[src/rtl/tilelink_ad_arbiter.sv]
// tilelink_ad_arbiter: two-master to one-slave TileLink-UL A/D arbiter.
// Round-robin A grant, one transaction in flight, A/D beat counting, and
// D response routing back to the owning master.
// Ports:
//   clock, reset            rising-edge clock, asynchronous active-low reset
//   mN_a_*  (N = 0, 1)      A channel from master N (ready out, valid/bits in)
//   mN_d_*                  D channel to master N (valid/bits out, ready in)
//   s_a_*                   A channel to the slave (valid/bits out, ready in)
//   s_d_*                   D channel from the slave (valid/bits in, ready out)
//   grant                   one-hot current owner, 0 when idle
//   err                     sticky watchdog error flag
// Optional feature: define TL_ARB_WATCHDOG_EN to build the D_WAIT watchdog.
module tilelink_ad_arbiter #(
    parameter int TIMEOUT  = 255,
    parameter int MAX_SIZE = 6
) (
    input  logic        clock,
    input  logic        reset,
    output logic        m0_a_ready,
    input  logic        m0_a_valid,
    input  logic [2:0]  m0_a_bits_opcode,
    input  logic [2:0]  m0_a_bits_param,
    input  logic [3:0]  m0_a_bits_size,
    input  logic        m0_a_bits_source,
    input  logic [31:0] m0_a_bits_address,
    input  logic [3:0]  m0_a_bits_mask,
    input  logic [31:0] m0_a_bits_data,
    input  logic        m0_d_ready,
    output logic        m0_d_valid,
    output logic [2:0]  m0_d_bits_opcode,
    output logic [1:0]  m0_d_bits_param,
    output logic [3:0]  m0_d_bits_size,
    output logic        m0_d_bits_source,
    output logic        m0_d_bits_sink,
    output logic [1:0]  m0_d_bits_addr_lo,
    output logic [31:0] m0_d_bits_data,
    output logic        m0_d_bits_error,
    output logic        m1_a_ready,
    input  logic        m1_a_valid,
    input  logic [2:0]  m1_a_bits_opcode,
    input  logic [2:0]  m1_a_bits_param,
    input  logic [3:0]  m1_a_bits_size,
    input  logic        m1_a_bits_source,
    input  logic [31:0] m1_a_bits_address,
    input  logic [3:0]  m1_a_bits_mask,
    input  logic [31:0] m1_a_bits_data,
    input  logic        m1_d_ready,
    output logic        m1_d_valid,
    output logic [2:0]  m1_d_bits_opcode,
    output logic [1:0]  m1_d_bits_param,
    output logic [3:0]  m1_d_bits_size,
    output logic        m1_d_bits_source,
    output logic        m1_d_bits_sink,
    output logic [1:0]  m1_d_bits_addr_lo,
    output logic [31:0] m1_d_bits_data,
    output logic        m1_d_bits_error,
    input  logic        s_a_ready,
    output logic        s_a_valid,
    output logic [2:0]  s_a_bits_opcode,
    output logic [2:0]  s_a_bits_param,
    output logic [3:0]  s_a_bits_size,
    output logic        s_a_bits_source,
    output logic [31:0] s_a_bits_address,
    output logic [3:0]  s_a_bits_mask,
    output logic [31:0] s_a_bits_data,
    output logic        s_d_ready,
    input  logic        s_d_valid,
    input  logic [2:0]  s_d_bits_opcode,
    input  logic [1:0]  s_d_bits_param,
    input  logic [3:0]  s_d_bits_size,
    input  logic        s_d_bits_source,
    input  logic        s_d_bits_sink,
    input  logic [1:0]  s_d_bits_addr_lo,
    input  logic [31:0] s_d_bits_data,
    input  logic        s_d_bits_error,
    output logic [1:0]  grant,
    output logic        err
);
    typedef enum logic [1:0] {IDLE, A_BURST, D_WAIT} state_e;

    state_e      state_q, state_d;
    logic        ptr_q, ptr_d;
    logic        owner_q, owner_d;
    logic [4:0]  cnt_q, cnt_d;
    logic [1:0]  grant_q, grant_d;
    logic        err_q, err_d;
    logic [7:0]  wd_q, wd_d;
    logic [1:0]  a_vld;
    logic        sel, a_open, d_open, a_hs, d_hs;
    logic [3:0]  sz_c;
    logic [4:0]  nb;

    assign a_vld = {m1_a_valid, m0_a_valid};

    // In IDLE the preferred master wins unless only the other one is asking;
    // once a transaction is running the owner holds the A path.
    assign sel = (state_q == IDLE) ? ((a_vld[ptr_q] || !a_vld[~ptr_q]) ? ptr_q : ~ptr_q) : owner_q;

    // Valid/ready outputs are gated with reset so they are 0 while in reset.
    assign a_open     = reset && (state_q != D_WAIT);
    assign d_open     = reset && (state_q == D_WAIT);
    assign s_a_valid  = a_open && a_vld[sel];
    assign m0_a_ready = a_open && !sel && s_a_ready;
    assign m1_a_ready = a_open && sel && s_a_ready;
    assign a_hs       = s_a_valid && s_a_ready;

    assign s_a_bits_opcode  = sel ? m1_a_bits_opcode  : m0_a_bits_opcode;
    assign s_a_bits_param   = sel ? m1_a_bits_param   : m0_a_bits_param;
    assign s_a_bits_size    = sel ? m1_a_bits_size    : m0_a_bits_size;
    assign s_a_bits_source  = sel ? m1_a_bits_source  : m0_a_bits_source;
    assign s_a_bits_address = sel ? m1_a_bits_address : m0_a_bits_address;
    assign s_a_bits_mask    = sel ? m1_a_bits_mask    : m0_a_bits_mask;
    assign s_a_bits_data    = sel ? m1_a_bits_data    : m0_a_bits_data;

    assign m0_d_valid = d_open && !owner_q && s_d_valid;
    assign m1_d_valid = d_open && owner_q && s_d_valid;
    assign s_d_ready  = d_open && (owner_q ? m1_d_ready : m0_d_ready);
    assign d_hs       = s_d_valid && s_d_ready;

    assign m0_d_bits_opcode  = s_d_bits_opcode;
    assign m0_d_bits_param   = s_d_bits_param;
    assign m0_d_bits_size    = s_d_bits_size;
    assign m0_d_bits_source  = s_d_bits_source;
    assign m0_d_bits_sink    = s_d_bits_sink;
    assign m0_d_bits_addr_lo = s_d_bits_addr_lo;
    assign m0_d_bits_data    = s_d_bits_data;
    assign m0_d_bits_error   = s_d_bits_error;
    assign m1_d_bits_opcode  = s_d_bits_opcode;
    assign m1_d_bits_param   = s_d_bits_param;
    assign m1_d_bits_size    = s_d_bits_size;
    assign m1_d_bits_source  = s_d_bits_source;
    assign m1_d_bits_sink    = s_d_bits_sink;
    assign m1_d_bits_addr_lo = s_d_bits_addr_lo;
    assign m1_d_bits_data    = s_d_bits_data;
    assign m1_d_bits_error   = s_d_bits_error;

    // Beats of 32 bit: max(1, bytes / 4), with the size clamped first.
    assign sz_c = (s_a_bits_size > 4'(MAX_SIZE)) ? 4'(MAX_SIZE) : s_a_bits_size;
    assign nb   = (sz_c <= 4'd2) ? 5'd1 : 5'(32'd1 << (sz_c - 4'd2));

    assign grant = grant_q;

    always_comb begin
        state_d = state_q;
        ptr_d   = ptr_q;
        owner_d = owner_q;
        cnt_d   = cnt_q;
        grant_d = grant_q;
        err_d   = err_q;
        wd_d    = 8'd0;
        case (state_q)
            IDLE: begin
                if (a_hs) begin
                    owner_d = sel;
                    grant_d = sel ? 2'b10 : 2'b01;
                    if ((s_a_bits_opcode == 3'd0 || s_a_bits_opcode == 3'd1) && nb > 5'd1) begin
                        state_d = A_BURST;
                        cnt_d   = nb - 5'd1;
                    end else begin
                        state_d = D_WAIT;
                        cnt_d   = (s_a_bits_opcode == 3'd4) ? nb : 5'd1;
                    end
                end
            end
            A_BURST: begin
                if (a_hs) begin
                    cnt_d = cnt_q - 5'd1;
                    if (cnt_q == 5'd1) begin
                        state_d = D_WAIT;
                        cnt_d   = 5'd1;
                    end
                end
            end
            D_WAIT: begin
                if (d_hs) begin
                    cnt_d = cnt_q - 5'd1;
                    if (cnt_q == 5'd1) begin
                        state_d = IDLE;
                        grant_d = 2'b00;
                        ptr_d   = ~owner_q;
                    end
                end
            end
            default: state_d = IDLE;
        endcase
`ifdef TL_ARB_WATCHDOG_EN
        // Counts stalled D_WAIT cycles; firing abandons the transaction.
        if (state_q == D_WAIT && !d_hs) begin
            wd_d = wd_q + 8'd1;
            if (wd_q == 8'(TIMEOUT - 1)) begin
                err_d   = 1'b1;
                state_d = IDLE;
                grant_d = 2'b00;
                ptr_d   = ~owner_q;
                cnt_d   = 5'd0;
                wd_d    = 8'd0;
            end
        end
`endif
    end

    always_ff @(posedge clock or negedge reset) begin
        if (!reset) begin
            state_q <= IDLE;
            ptr_q   <= 1'b0;
            owner_q <= 1'b0;
            cnt_q   <= 5'd0;
            grant_q <= 2'b00;
            err_q   <= 1'b0;
            wd_q    <= 8'd0;
        end else begin
            state_q <= state_d;
            ptr_q   <= ptr_d;
            owner_q <= owner_d;
            cnt_q   <= cnt_d;
            grant_q <= grant_d;
            err_q   <= err_d;
            wd_q    <= wd_d;
        end
    end

`ifdef TL_ARB_WATCHDOG_EN
    assign err = err_q;
`else
    // Without the watchdog the counter and flag stay at their reset values.
    logic unused_wd;
    assign unused_wd = ^{wd_q, err_q, 8'(TIMEOUT)};
    assign err = 1'b0;
`endif
endmodule

[config.mk]
export PLATFORM = asap7
export DESIGN_NAME = tilelink_ad_arbiter
export DESIGN_NICKNAME = d
export VERILOG_FILES = /design/src/rtl/tilelink_ad_arbiter.sv
export SDC_FILE = /design/constraint.sdc
export NUM_CORES = 1
export LEC_CHECK = 0
export BUFFER_PORTS_ARGS = -buffer_cell BUFx2_ASAP7_75t_R
export CAP_MARGIN = 20
export CORE_AREA = 1.2 1.2 12.4 12.6
export CORNER = WC
export DETAILED_ROUTE_END_ITERATION = 10
export DIE_AREA = 0 0 13.6 13.8
export GPL_ROUTABILITY_DRIVEN = 0
export HOLD_SLACK_MARGIN = 2.0
export PLACE_DENSITY = 0.81
export SLEW_MARGIN = 30
export SYNTH_ARGS = -nofsm -noshare
export SYNTH_HDL_FRONTEND = slang
export SYNTH_SLANG_ARGS = --single-unit
[constraint.sdc]
# times in ps, capacitances in fF
create_clock -name clock -period 1136 [get_ports clock]
set_clock_uncertainty 15 [all_clocks]
set_input_delay 170.4 -clock clock [delete_from_list [all_inputs] [get_ports clock]]
set_output_delay 170.4 -clock clock [all_outputs]
set_load 2 [all_outputs]
Word level (Yosys, flattened, before mapping)
Cells that the tools add are included.
{"block": "op_classes", "add_sub_neg": 3, "multipliers": 0, "n_div": 0, "order_cmp": 6, "eq_ne": 11, "n_shift": 1, "mux": 35, "n_bitwise": 2, "reduce_logical": 29}
{"op": "$mux W32", "n": 2}
{"op": "$mux W5", "n": 7}
{"op": "$mux W2", "n": 8}
{"op": "$logic_and A1 B1 Y1", "n": 15}
{"op": "$pmux W5 S3", "n": 1}
{"op": "$mux W4", "n": 3}
{"op": "$mux W1", "n": 10}
{"op": "$ne A2 B2 Y1 const B", "n": 5}
{"op": "$sub A5 B1 Y5 const B", "n": 2}
{"op": "$reduce_and A4 Y1", "n": 2}
{"op": "$lt A1 B2 Y1 const B", "n": 3}
{"op": "$mux W3", "n": 2}
{"op": "$pmux W2 S3", "n": 1}
{"op": "$eq A5 B1 Y1 const B", "n": 1}
{"op": "$gt A5 B1 Y1 const B", "n": 1}
{"op": "$reduce_and A5 Y1", "n": 1}
{"op": "$shl A1 B4 Y5 const A", "n": 1}
{"op": "$gt A4 B3 Y1 const B", "n": 1}
{"op": "$le A4 B2 Y1 const B", "n": 1}
{"op": "$pmux W2 S2", "n": 1}
{"op": "$sub A4 B2 Y4 const B", "n": 1}
{"op": "$eq A3 B1 Y1 const B", "n": 1}
{"op": "$eq A3 B3 Y1 const B", "n": 1}
{"op": "$logic_not A1 Y1", "n": 3}
{"op": "11 further kinds", "n": 13}
{"block": "word_totals", "ff_bits": 11, "latchBits": 0, "mem_bits_rw": 0, "mem_bits_ro": 0, "output_inout_bits": 180, "wordCells": 92, "memories": 0}

Logic depth before layout (Yosys ltp)
Gate-level depths: netlist of run 1.
{"block": "logic_depth", "depth_word": 18, "mapped_depth": 10, "mapped_depth_nobuf": 7}

Worst setup path before layout of run 1
Ideal clock, no wire load.
{"block": "synth_timing", "kind": "input to output", "start": "in m0_a_valid", "end": "out s_a_bits_data[27]", "arrival_time_ps": 479.7, "slack_ps": 470.9, "path_stages": 7, "cell_sequence": "INVx1 -> MAJx2 -> OAI21x1 -> BUFx2 -> BUFx2 -> BUFx2 -> AO21x1"}
{"block": "synth_via", "elab_chain_len": 7, "elab_cells_between_ends": 9, "classes_between": "mux: 7; reduce/logical: 2"}
{"element": "start: declaration", "line": "20", "source": "input logic m0_a_valid,"}
{"element": "$mux W1 (implied by the code) (2 in series)", "line": "97", "source": "assign sel = (state_q == IDLE) ? ((a_vld[ptr_q] || !a_vld[~ptr_q]) ? ptr_q : ~ptr_q) : owner_q;"}
{"element": "$logic_not A1 Y1", "line": "97"}
{"element": "$logic_or A1 B1 Y1 *", "line": "97"}
{"element": "$mux W1 * (2 in series)", "line": "97"}
{"element": "$mux W32 *", "line": "113", "source": "assign s_a_bits_data = sel ? m1_a_bits_data : m0_a_bits_data;"}
{"element": "end: declaration", "line": "65", "source": "output logic [31:0] s_a_bits_data,"}
Every way passes the cells marked *; elsewhere a longest branch is shown, timed or not. The select of a mux whose other input is x is not followed.

Worst setup path in the final report of run 1
{"block": "layout_timing", "start": "reg state_q[0]", "end": "out s_a_bits_data[18]"}
{"block": "layout_via", "elab_chain_len": 3}
{"element": "start: declaration", "line": "81", "source": "state_e state_q, state_d;"}
{"element": "start signal: assignment", "line": "212", "source": "state_q <= state_d;"}
{"element": "$logic_not A2 Y1", "line": "97"}
{"element": "$mux W1", "line": "97"}
{"element": "$mux W32", "line": "113"}
No other way between the ends.

==> results.yml, run 1 <==
cells_and_area:
  antenna_cells: 0
  drive_gt1_frac: 0.672
  fin_util: 0.412
  fin_cells: 637
  finalNetCount: 768
  syn_to_final_growth_pct: 35.3
clock_network:
  cts_tree: "built"
  cts_hold_buf: 0
  cts_max_level: 1
  cts-root-buf: "BUFx4"
  cts_setup_buffers: 0
  clockBufferDepth: 2
  clk_pin_slew_ps: 23
  cts_made_buffers: 3
  clock_latency_ps: 68
  cts.repair.resized: 0
  clock-sinks: 11
worst_setup_path:
  r2r_cells: 8
  cp-start-kind: "flip-flop"
  crit_required_ps: 951
  cp-end-kind: "primary output"
  path_max_fanout: 58
  arrival_ps: 639
  critPathKind: "flip-flop to primary output"
yosys:
  ys_ff_latch: 11
  synth-async-reset-ratio: 1.00
  synth_common_cells: "113 x BUFx2, 91 x AO21x1, 85 x AND2x2"
  synth-seq-area-share: 0.111
  yosysTopAreaCell: "BUFx2"
  yosysTopAreaCellShare: 0.219
  synth_area_per_cell_um2: 0.0934
  syn_area_um2: 37.5
  synth_ff_type: "DFFASRHQNx1"
  synth_fa_ha_area_frac: 0.00350
  syn_inst: 402
  ys_types: 29
  synth_compound_area_frac: 0.303
  synth-simple-area-share: 0.307
  synth_comb_area_leader: "simple AND/OR/NAND/NOR gates"
  synth_area_leaders: "BUFx2 22%, AO21x1 21%, AND2x2 20%"
  yosys.area_share.xor_xnor: 0.0214
  synth.most_common_cell: "BUFx2"
  yosys_warnings: 1
floorplanning:
  die_x_um: 13.6
  core_area_um2: 123
  start_util: 0.305
  pin_count: 392
  rows: 41
  die_area_um2: 188
  die_h_um: 13.8
sta:
  fmax_ghz: 1.21
  layout_min_cycle_time_ps: 824
  hold_violations: 0
  worstMarginPinSlew_ps: 215
  setup_viol: 0
  slew_headroom: 0.330
  rsz0062_at_grt: "false"
  fin_setup_tns_ps: 0
  slew_viol_final: 0
  setup_slack_ps: 312
  timing.final.crit_share: 0.726
run:
  cap_violations: 0
placed_design:
  pre_cts_ws_ps: 364
  port-buffer-count: 252
  dpl.hpwl_um: 1370
  dp_cells: 633
drt:
  routed_wl_um: 1530
  antenna_left: 0
  viasPerCell: 6.31
  drc: 0
  first_iter_violations: 71
  wl_per_cell_um: 2.39
  first_pass_iters: 4
  vias: 4018
pwr:
  seqPwrFrac: 0.176
  clock_power_share: 0.100
  ir_drop_uv: 570
  swShare: 0.385
  p_per_area_nw_per_um2: 1430
  intPower_uw: 44.0
  p_sw_uw: 28.0
  p_leak_uw: 0.693
  power_frac_comb: 0.724
hold_path:
  min_path_cells: 2
  hold_path_class: "flip-flop to flip-flop"
status:
  status: "finished, final reports clean"
grt:
  grt_pass1_vias: 3730
  overflow: 0
  grt_first_pass_wirelength_um: 2120
  track_usage: 0.0899
  grt_max_degree: 59
[worst paths after layout]
check	from	end	slack, ps
setup / recovery	state_q[0]	s_a_bits_data[18]	312
hold reg to reg	grant[0]	grant[0]	87
hold / removal	grant[0]	grant[0]	87
min in group asynchronous	reset	grant[1]	95
setup reg to reg	state_q[0]	grant[0]	514
max in group asynchronous	reset	cnt_q[1]	982
[critical path, stage by stage (launching register included)]
cell and delay [ps]:
DFFASRHQNx1 139, NAND2x2 56, NAND2x2 42, OA21x2 93
BUFx5 104, AND2x2 53, AO21x1 26, BUFx2 35
[placed cells by master, fill, tap and decap left out]
master,Yosys,layout
OA22x2,1,1
NAND2x2,2,2
DFFASRHQNx1,11,11
MAJx2,1,1
BUFx2,113,254
OR3x1,4,4
AOI22x1,1,1
AND5x1,1,1
INVx1,19,19
OA21x2,9,9
AOI21x1,1,1
BUFx5,0,1
AND2x2,85,85
NOR2x1,11,11
OA211x2,8,8
AND3x1,9,9
AND4x1,7,7
OAI21x1,2,2
BUFx3,1,1
OA31x2,1,1
TIEHIx1,1,11
AO32x1,1,1
AO21x1,91,91
OAI22x1,1,1
TIELOx1,1,1
BUFx4,0,3
AO221x1,3,3
OR2x2,2,2
XNOR2x2,5,5
NAND2x1,8,8
[area by class of cell]
class                           count  area [µm²]
Fill cell                         656        72.4
Multi-Input combinational cell    254        23.8
Timing Repair Buffer              255        18.6
Sequential cell                    11        4.17
Tap cell                           82        2.39
Inverter                           19       0.831
Tie cell                           12       0.525
Clock buffer                        4       0.379
[through the flow]
| stage | hold slack, ps | total power (µW) | area [µm²] |
|---|---|---|---|
| after detailed placement | 87.7 | 65.8 | 50.4 |
| after floorplan | 81.3 | 52.7 | 38.0 |
| after global routing | 92.0 | 75.8 | 50.8 |
| after CTS | 88.1 | 73.1 | 50.8 |
| final | 87.0 | 72.7 | 50.8 |
| after global placement | 87.5 | 65.6 | 50.4 |
[power by group through the flow]
stage	clock network, µW	logic [µW]	registers, µW
2_1_floorplan	0	40.2	12.6
3_3_place_gp	0	52.7	13.0
3_5_place_dp	0	52.8	13.0
4_1_cts	7.38	52.9	12.8
5_1_grt	7.68	55.2	13.0
6_report	7.30	52.6	12.8
[registers in the layout (all words and copies together), names as in the netlist]
signal   flops
grant        2
ptr_q        1
owner_q      1
state_q      2
cnt_q        5
[cell families after synthesis]
kind of cell,count (synthesis)
buf+inv,135
fa+ha+maj,1
flops,11
xor+xnor,5
compound gates,119
simple gates,129
other cells,2
[metal layers]
metal  wire, µm  global-route usage  part of all wire  up-vias
M4          420               0.109              0.28      250
M3          478               0.131              0.31      402
M6            4             0.00403            0.0026        4
M5          202              0.0645              0.13       31
M7            0                   0                 0        -
M1            -                   -                 -     1532
M2          419               0.153              0.27     1799
No activity file was read; power rests on OpenSTA's default activity.
==> run 2, diff against run 1 <==
--- a/config.mk
+++ b/config.mk
@@ -7,13 +7,14 @@
 export LEC_CHECK = 0
 export BUFFER_PORTS_ARGS = -buffer_cell BUFx2_ASAP7_75t_R
 export CAP_MARGIN = 20
-export CORE_AREA = 1.2 1.2 12.4 12.6
+export CORE_ASPECT_RATIO = 0.5
+export CORE_MARGIN = 1.2
+export CORE_UTILIZATION = 31
 export CORNER = WC
 export DETAILED_ROUTE_END_ITERATION = 10
-export DIE_AREA = 0 0 13.6 13.8
 export GPL_ROUTABILITY_DRIVEN = 0
 export HOLD_SLACK_MARGIN = 2.0
-export PLACE_DENSITY = 0.81
+export PLACE_DENSITY = 0.86
 export SLEW_MARGIN = 30
 export SYNTH_ARGS = -nofsm -noshare
 export SYNTH_HDL_FRONTEND = slang
==> constraint.sdc (replaced) <==
# times in ps, capacitances in fF
create_clock -name clock -period 680 [get_ports clock]
set_clock_uncertainty 15 [all_clocks]
set_input_delay 102 -clock clock [delete_from_list [all_inputs] [get_ports clock]]
set_output_delay 102 -clock clock [all_outputs]
set_load 2 [all_outputs]
==> results.yml, run 2 (same netlist as run 1, synthesis figures left out) <==
sta:
  hold_violations: 0
  setup_viol: 0
  fmax_ghz: 1.56
  fin_hold_ws_ps: 29.6
  slew_viol_final: 0
  timing.final.crit_share: 0.942
  fin_setup_tns_ps: 0
  rsz0062_at_grt: "false"
  slew_headroom: 0.534
  worstMarginPinSlew_ps: 149
  layout_min_cycle_time_ps: 640
worst_setup_path:
  critPathKind: "flip-flop to primary output"
  cp-start-kind: "flip-flop"
  slowest_stage: "DFFASRHQNx1"
  crit_family: "simple AND/OR/NAND/NOR gates"
  max_stage_delay_ps: 113
  path_max_fanout: 51
  crit_chain: "NAND2x2, NAND2x2, OA21x2, BUFx5, AND2x2, AO21x1, BUFx2"
  cp-end-kind: "primary output"
  arrival_ps: 523
  crit_top_cell: "NAND2x2"
  crit_buf_inv: 2
  crit_required_ps: 563
placed_design:
  dpl.hpwl_um: 1550
  port-buffer-count: 252
drt:
  m4_length_um: 282
  first_pass_iters: 4
  routed_wl_um: 1750
  vias: 4429
  drc: 0
  antenna_left: 0
  viasPerCell: 7.20
  dr_wl_m3_um: 713
  first_iter_violations: 76
  wl_m2_um: 415
  wl_per_cell_um: 2.84
floorplanning:
  die_area_um2: 183
  die_x_um: 18.0
  core_area_um2: 117
  start_util: 0.320
  pin_count: 392
  die_h_um: 10.2
  rows: 28
clock_network:
  cts-root-buf: "BUFx4"
  cts_max_level: 1
  cts_made_buffers: 3
  cts_hold_buf: 0
  cts_tree: "built"
  clock_latency_ps: 67
  clk_pin_slew_ps: 22
  cts.repair.resized: 0
  clock-sinks: 11
  clockBufferDepth: 2
cells_and_area:
  layout_common_cells: "257 x BUFx2, 91 x AO21x1, 85 x AND2x2"
  fillers: 602
  mostFrequentLayoutCell: "BUFx2"
  finalNetCount: 772
  seqCellArea_um2: 4.17
  top_register: "cnt_q"
  drive_gt1_frac: 0.674
  largest_reg_flops: 5
  syn_to_final_growth_pct: 34.2
  antenna_cells: 0
  multi_input_area_um2: 23.8
pwr:
  p_leak_uw: 0.705
  p_total_uw: 125
  p_per_area_nw_per_um2: 2470
  ir_drop_uv: 682
run:
  cap_violations: 0
grt:
  grt_first_pass_wirelength_um: 2350
  overflow: 0
  grt_max_degree: 65
  grt_pass1_vias: 4081
  track_usage: 0.106
status:
  status: "finished, final reports clean"
hold_path:
  hold_path_class: "primary input to async pin"
[run 2: cell count changes in the layout (fill, tap and decap cells not counted)]
cell,previous run,this run
BUFx6f,0,1
BUFx2,254,257
[run 2: worst register-to-register path, stage by stage, from the launching register on]
cell and delay (ps):
DFFASRHQNx1 113, NAND2x2 58, NAND2x2 35, OAI21x1 32, BUFx6f 74, AND4x1 77, OA21x2 42, AND3x1 43
OA31x2 44
[run 2: final cells by class]
cell class / count / area share
Clock buffer: 4 / 0.00752
Tie cell: 12 / 0.0104
Timing Repair Buffer: 259 / 0.377
Multi-Input combinational cell: 254 / 0.473
Sequential cell: 11 / 0.0828
Inverter: 19 / 0.0165
Tap cell: 56 / 0.0324
[run 2: timing repair]
| item | CTS | global route |
|---|---|---|
| setup buffers | 0 | 2 |
| endpoints found under the hold margin | 0 | 0 |
| endpoints found under the setup margin | 0 | 5 |
[run 2: path summary, 6_finish.rpt]
check	startpoint	endpoint	slack [ps]	cells past startpoint
worst max register to register	state_q[1]	cnt_q[1]	119	8
worst min-delay path	reset	state_q[1]	30	1
worst max-delay path	state_q[1]	s_a_bits_data[13]	40	7
min in group clock	grant[0]	grant[0]	89	2
max in group asynchronous	reset	cnt_q[1]	591	1
worst min register to register	grant[0]	grant[0]	89	2
[run 2: metrics by stage]
stage	utilization	area (µm²)	setup WS (ps)	cells
2_1_floorplan	-	38.0	119	412
3_3_place_gp	0.426	49.9	105	609
3_5_place_dp	0.426	49.9	98.7	609
4_1_cts	0.429	50.2	22.3	613
5_1_grt	0.430	50.4	24.1	615
6_report	0.430	50.4	39.5	615
[run 2: power breakdown]
| group | internal (µW) | switching (µW) |
|---|---|---|
| Combinational | 49.3 | 41.7 |
| Clock | 7.28 | 4.51 |
| Sequential | 17.3 | 3.80 |
| Total | 73.8 | 50.1 |
[run 2: per-layer routing]
layer,track usage,vias to the layer above
M6,0.0141,4
M1,-,1540
M7,0,-
M4,0.0656,349
M5,0.0869,40
M2,0.163,2013
M3,0.204,483
==> run 3, diff against run 2 <==
--- a/config.mk
+++ b/config.mk
@@ -7,9 +7,11 @@
 export LEC_CHECK = 0
 export BUFFER_PORTS_ARGS = -buffer_cell BUFx2_ASAP7_75t_R
 export CAP_MARGIN = 20
+export CELL_PAD_IN_SITES_DETAIL_PLACEMENT = 0
+export CELL_PAD_IN_SITES_GLOBAL_PLACEMENT = 1
 export CORE_ASPECT_RATIO = 0.5
 export CORE_MARGIN = 1.2
-export CORE_UTILIZATION = 31
+export CORE_UTILIZATION = 19
 export CORNER = WC
 export DETAILED_ROUTE_END_ITERATION = 10
 export GPL_ROUTABILITY_DRIVEN = 0
==> results.yml, run 3 (same netlist as run 1, synthesis figures left out) <==
worst_setup_path:
  cp-start-kind: "flip-flop"
  crit_chain: "NAND2x2, NAND2x2, OA21x2, BUFx6f, AND2x2, AO21x1, BUFx2"
  slowest_stage: "DFFASRHQNx1"
  max_stage_delay_ps: 125
  crit_required_ps: 563
  cp-end-kind: "primary output"
  critPathKind: "flip-flop to primary output"
  arrival_ps: 548
  crit_top_cell: "NAND2x2"
  path_max_fanout: 42
clock_network:
  clockBufferDepth: 2
  cts.repair.resized: 0
  cts-root-buf: "BUFx4"
  cts_tree: "built"
  cts_made_buffers: 3
  clock-sinks: 11
  clk_pin_slew_ps: 24
  clock_latency_ps: 68
  cts_max_level: 1
sta:
  fmax_ghz: 1.50
  worstMarginPinSlew_ps: 155
  slew_headroom: 0.517
  layout_min_cycle_time_ps: 665
  hold_violations: 0
  timing.final.crit_share: 0.977
  setup_viol: 0
  setup_slack_ps: 15.4
  slew_viol_final: 0
floorplanning:
  core_area_um2: 193
  die_h_um: 12.3
  start_util: 0.195
  die_area_um2: 275
  die_x_um: 22.3
  rows: 36
  pin_count: 392
drt:
  first_pass_iters: 4
  first_iter_violations: 91
  drc: 0
  viasPerCell: 6.91
  antenna_left: 0
  wl_per_cell_um: 2.79
  routed_wl_um: 1760
  vias: 4374
cells_and_area:
  top_register: "cnt_q"
  fin_util: 0.265
  mostFrequentLayoutCell: "BUFx2"
  fillers: 925
  syn_to_final_growth_pct: 35.9
  largest_reg_flops: 5
  finalNetCount: 774
  drive_gt1_frac: 0.676
  layout_common_cells: "259 x BUFx2, 91 x AO21x1, 85 x AND2x2"
  antenna_cells: 0
placed_design:
  dpl.hpwl_um: 1600
  port-buffer-count: 252
  pre_cts_ws_ps: 94.7
grt:
  overflow: 0
  track_usage: 0.0711
  grt_first_pass_wirelength_um: 2440
  grt_pass1_vias: 4220
  grt_max_degree: 65
pwr:
  p_per_area_nw_per_um2: 2440
  p_leak_uw: 0.710
  ir_drop_uv: 753
status:
  status: "finished, final reports clean"
hold_path:
  hold_path_class: "primary input to async pin"
run:
  cap_violations: 0
run 3: changes by cell type in the layout (fill, tap and decap cells not counted):
cell / previous run / this run
BUFx5: 1 / 0
BUFx6f: 1 / 2
BUFx2: 257 / 259
run 3: metal layers:
metal	vias to the layer above	track usage	wire length (µm)
M2	2033	0.118	478
M6	2	0.0166	40
M1	1544	-	-
M5	62	0.0703	384
M4	339	0.0398	220
M7	-	0	0
M3	394	0.120	637
run 3: final timing paths:
check | start | to | slack, ps | cells after the start
hold reg to reg | grant[0] | grant[0] | 87 | 2
setup reg to reg | state_q[1] | cnt_q[3] | 119 | 8
hold / removal | reset | cnt_q[0] | 29 | 1
max in group asynchronous | reset | state_q[0] | 588 | 1
min in group clock | grant[0] | grant[0] | 87 | 2
setup / recovery | state_q[1] | s_a_bits_address[18] | 15 | 7
run 3: power by group:
group / leakage (µW) / switching (µW) / internal, µW / total, µW
registers: 0.0283 / 3.83 / 17.3 / 21.1
logic: 0.675 / 41.0 / 49.5 / 91.2
clock network: 0.00589 / 5.08 / 7.30 / 12.4
total: 0.710 / 49.9 / 74.0 / 125
run 3: metrics by stage:
step	std cells	hold slack, ps	area, µm²	setup TNS (ps)	total power (µW)
global route	633	32.5	51.0	-1.49	130
global placement	627	87.6	50.5	0	113
finish	633	28.8	51.0	0	125
detailed placement	627	86.7	50.5	0	113
CTS	631	29.1	50.9	0	125
floorplan	412	58.8	38.0	0	87.7
run 3: cell type report:
| cell class | count | area [µm²] | area share |
|---|---|---|---|
| multi-input combinational | 254 | 23.8 | 0.467 |
| tie | 12 | 0.525 | 0.0103 |
| tap | 72 | 2.10 | 0.0411 |
| timing repair buffer | 261 | 19.2 | 0.376 |
| inverter | 19 | 0.831 | 0.0163 |
| sequential | 11 | 4.17 | 0.0817 |
| clock buffer | 4 | 0.379 | 0.00743 |
run 3: timing repair:
item,CTS,global route
setup buffers,0,2
hold buffers,0,0
setup endpoints to repair,0,29
run 3: critical path: cells and delay by family (launching register included):
| kind | cells | cell delay (ps) |
|---|---|---|
| compound gates | 2 | 97 |
| buf+inv | 2 | 90 |
| flops | 1 | 125 |
| simple gates | 3 | 146 |
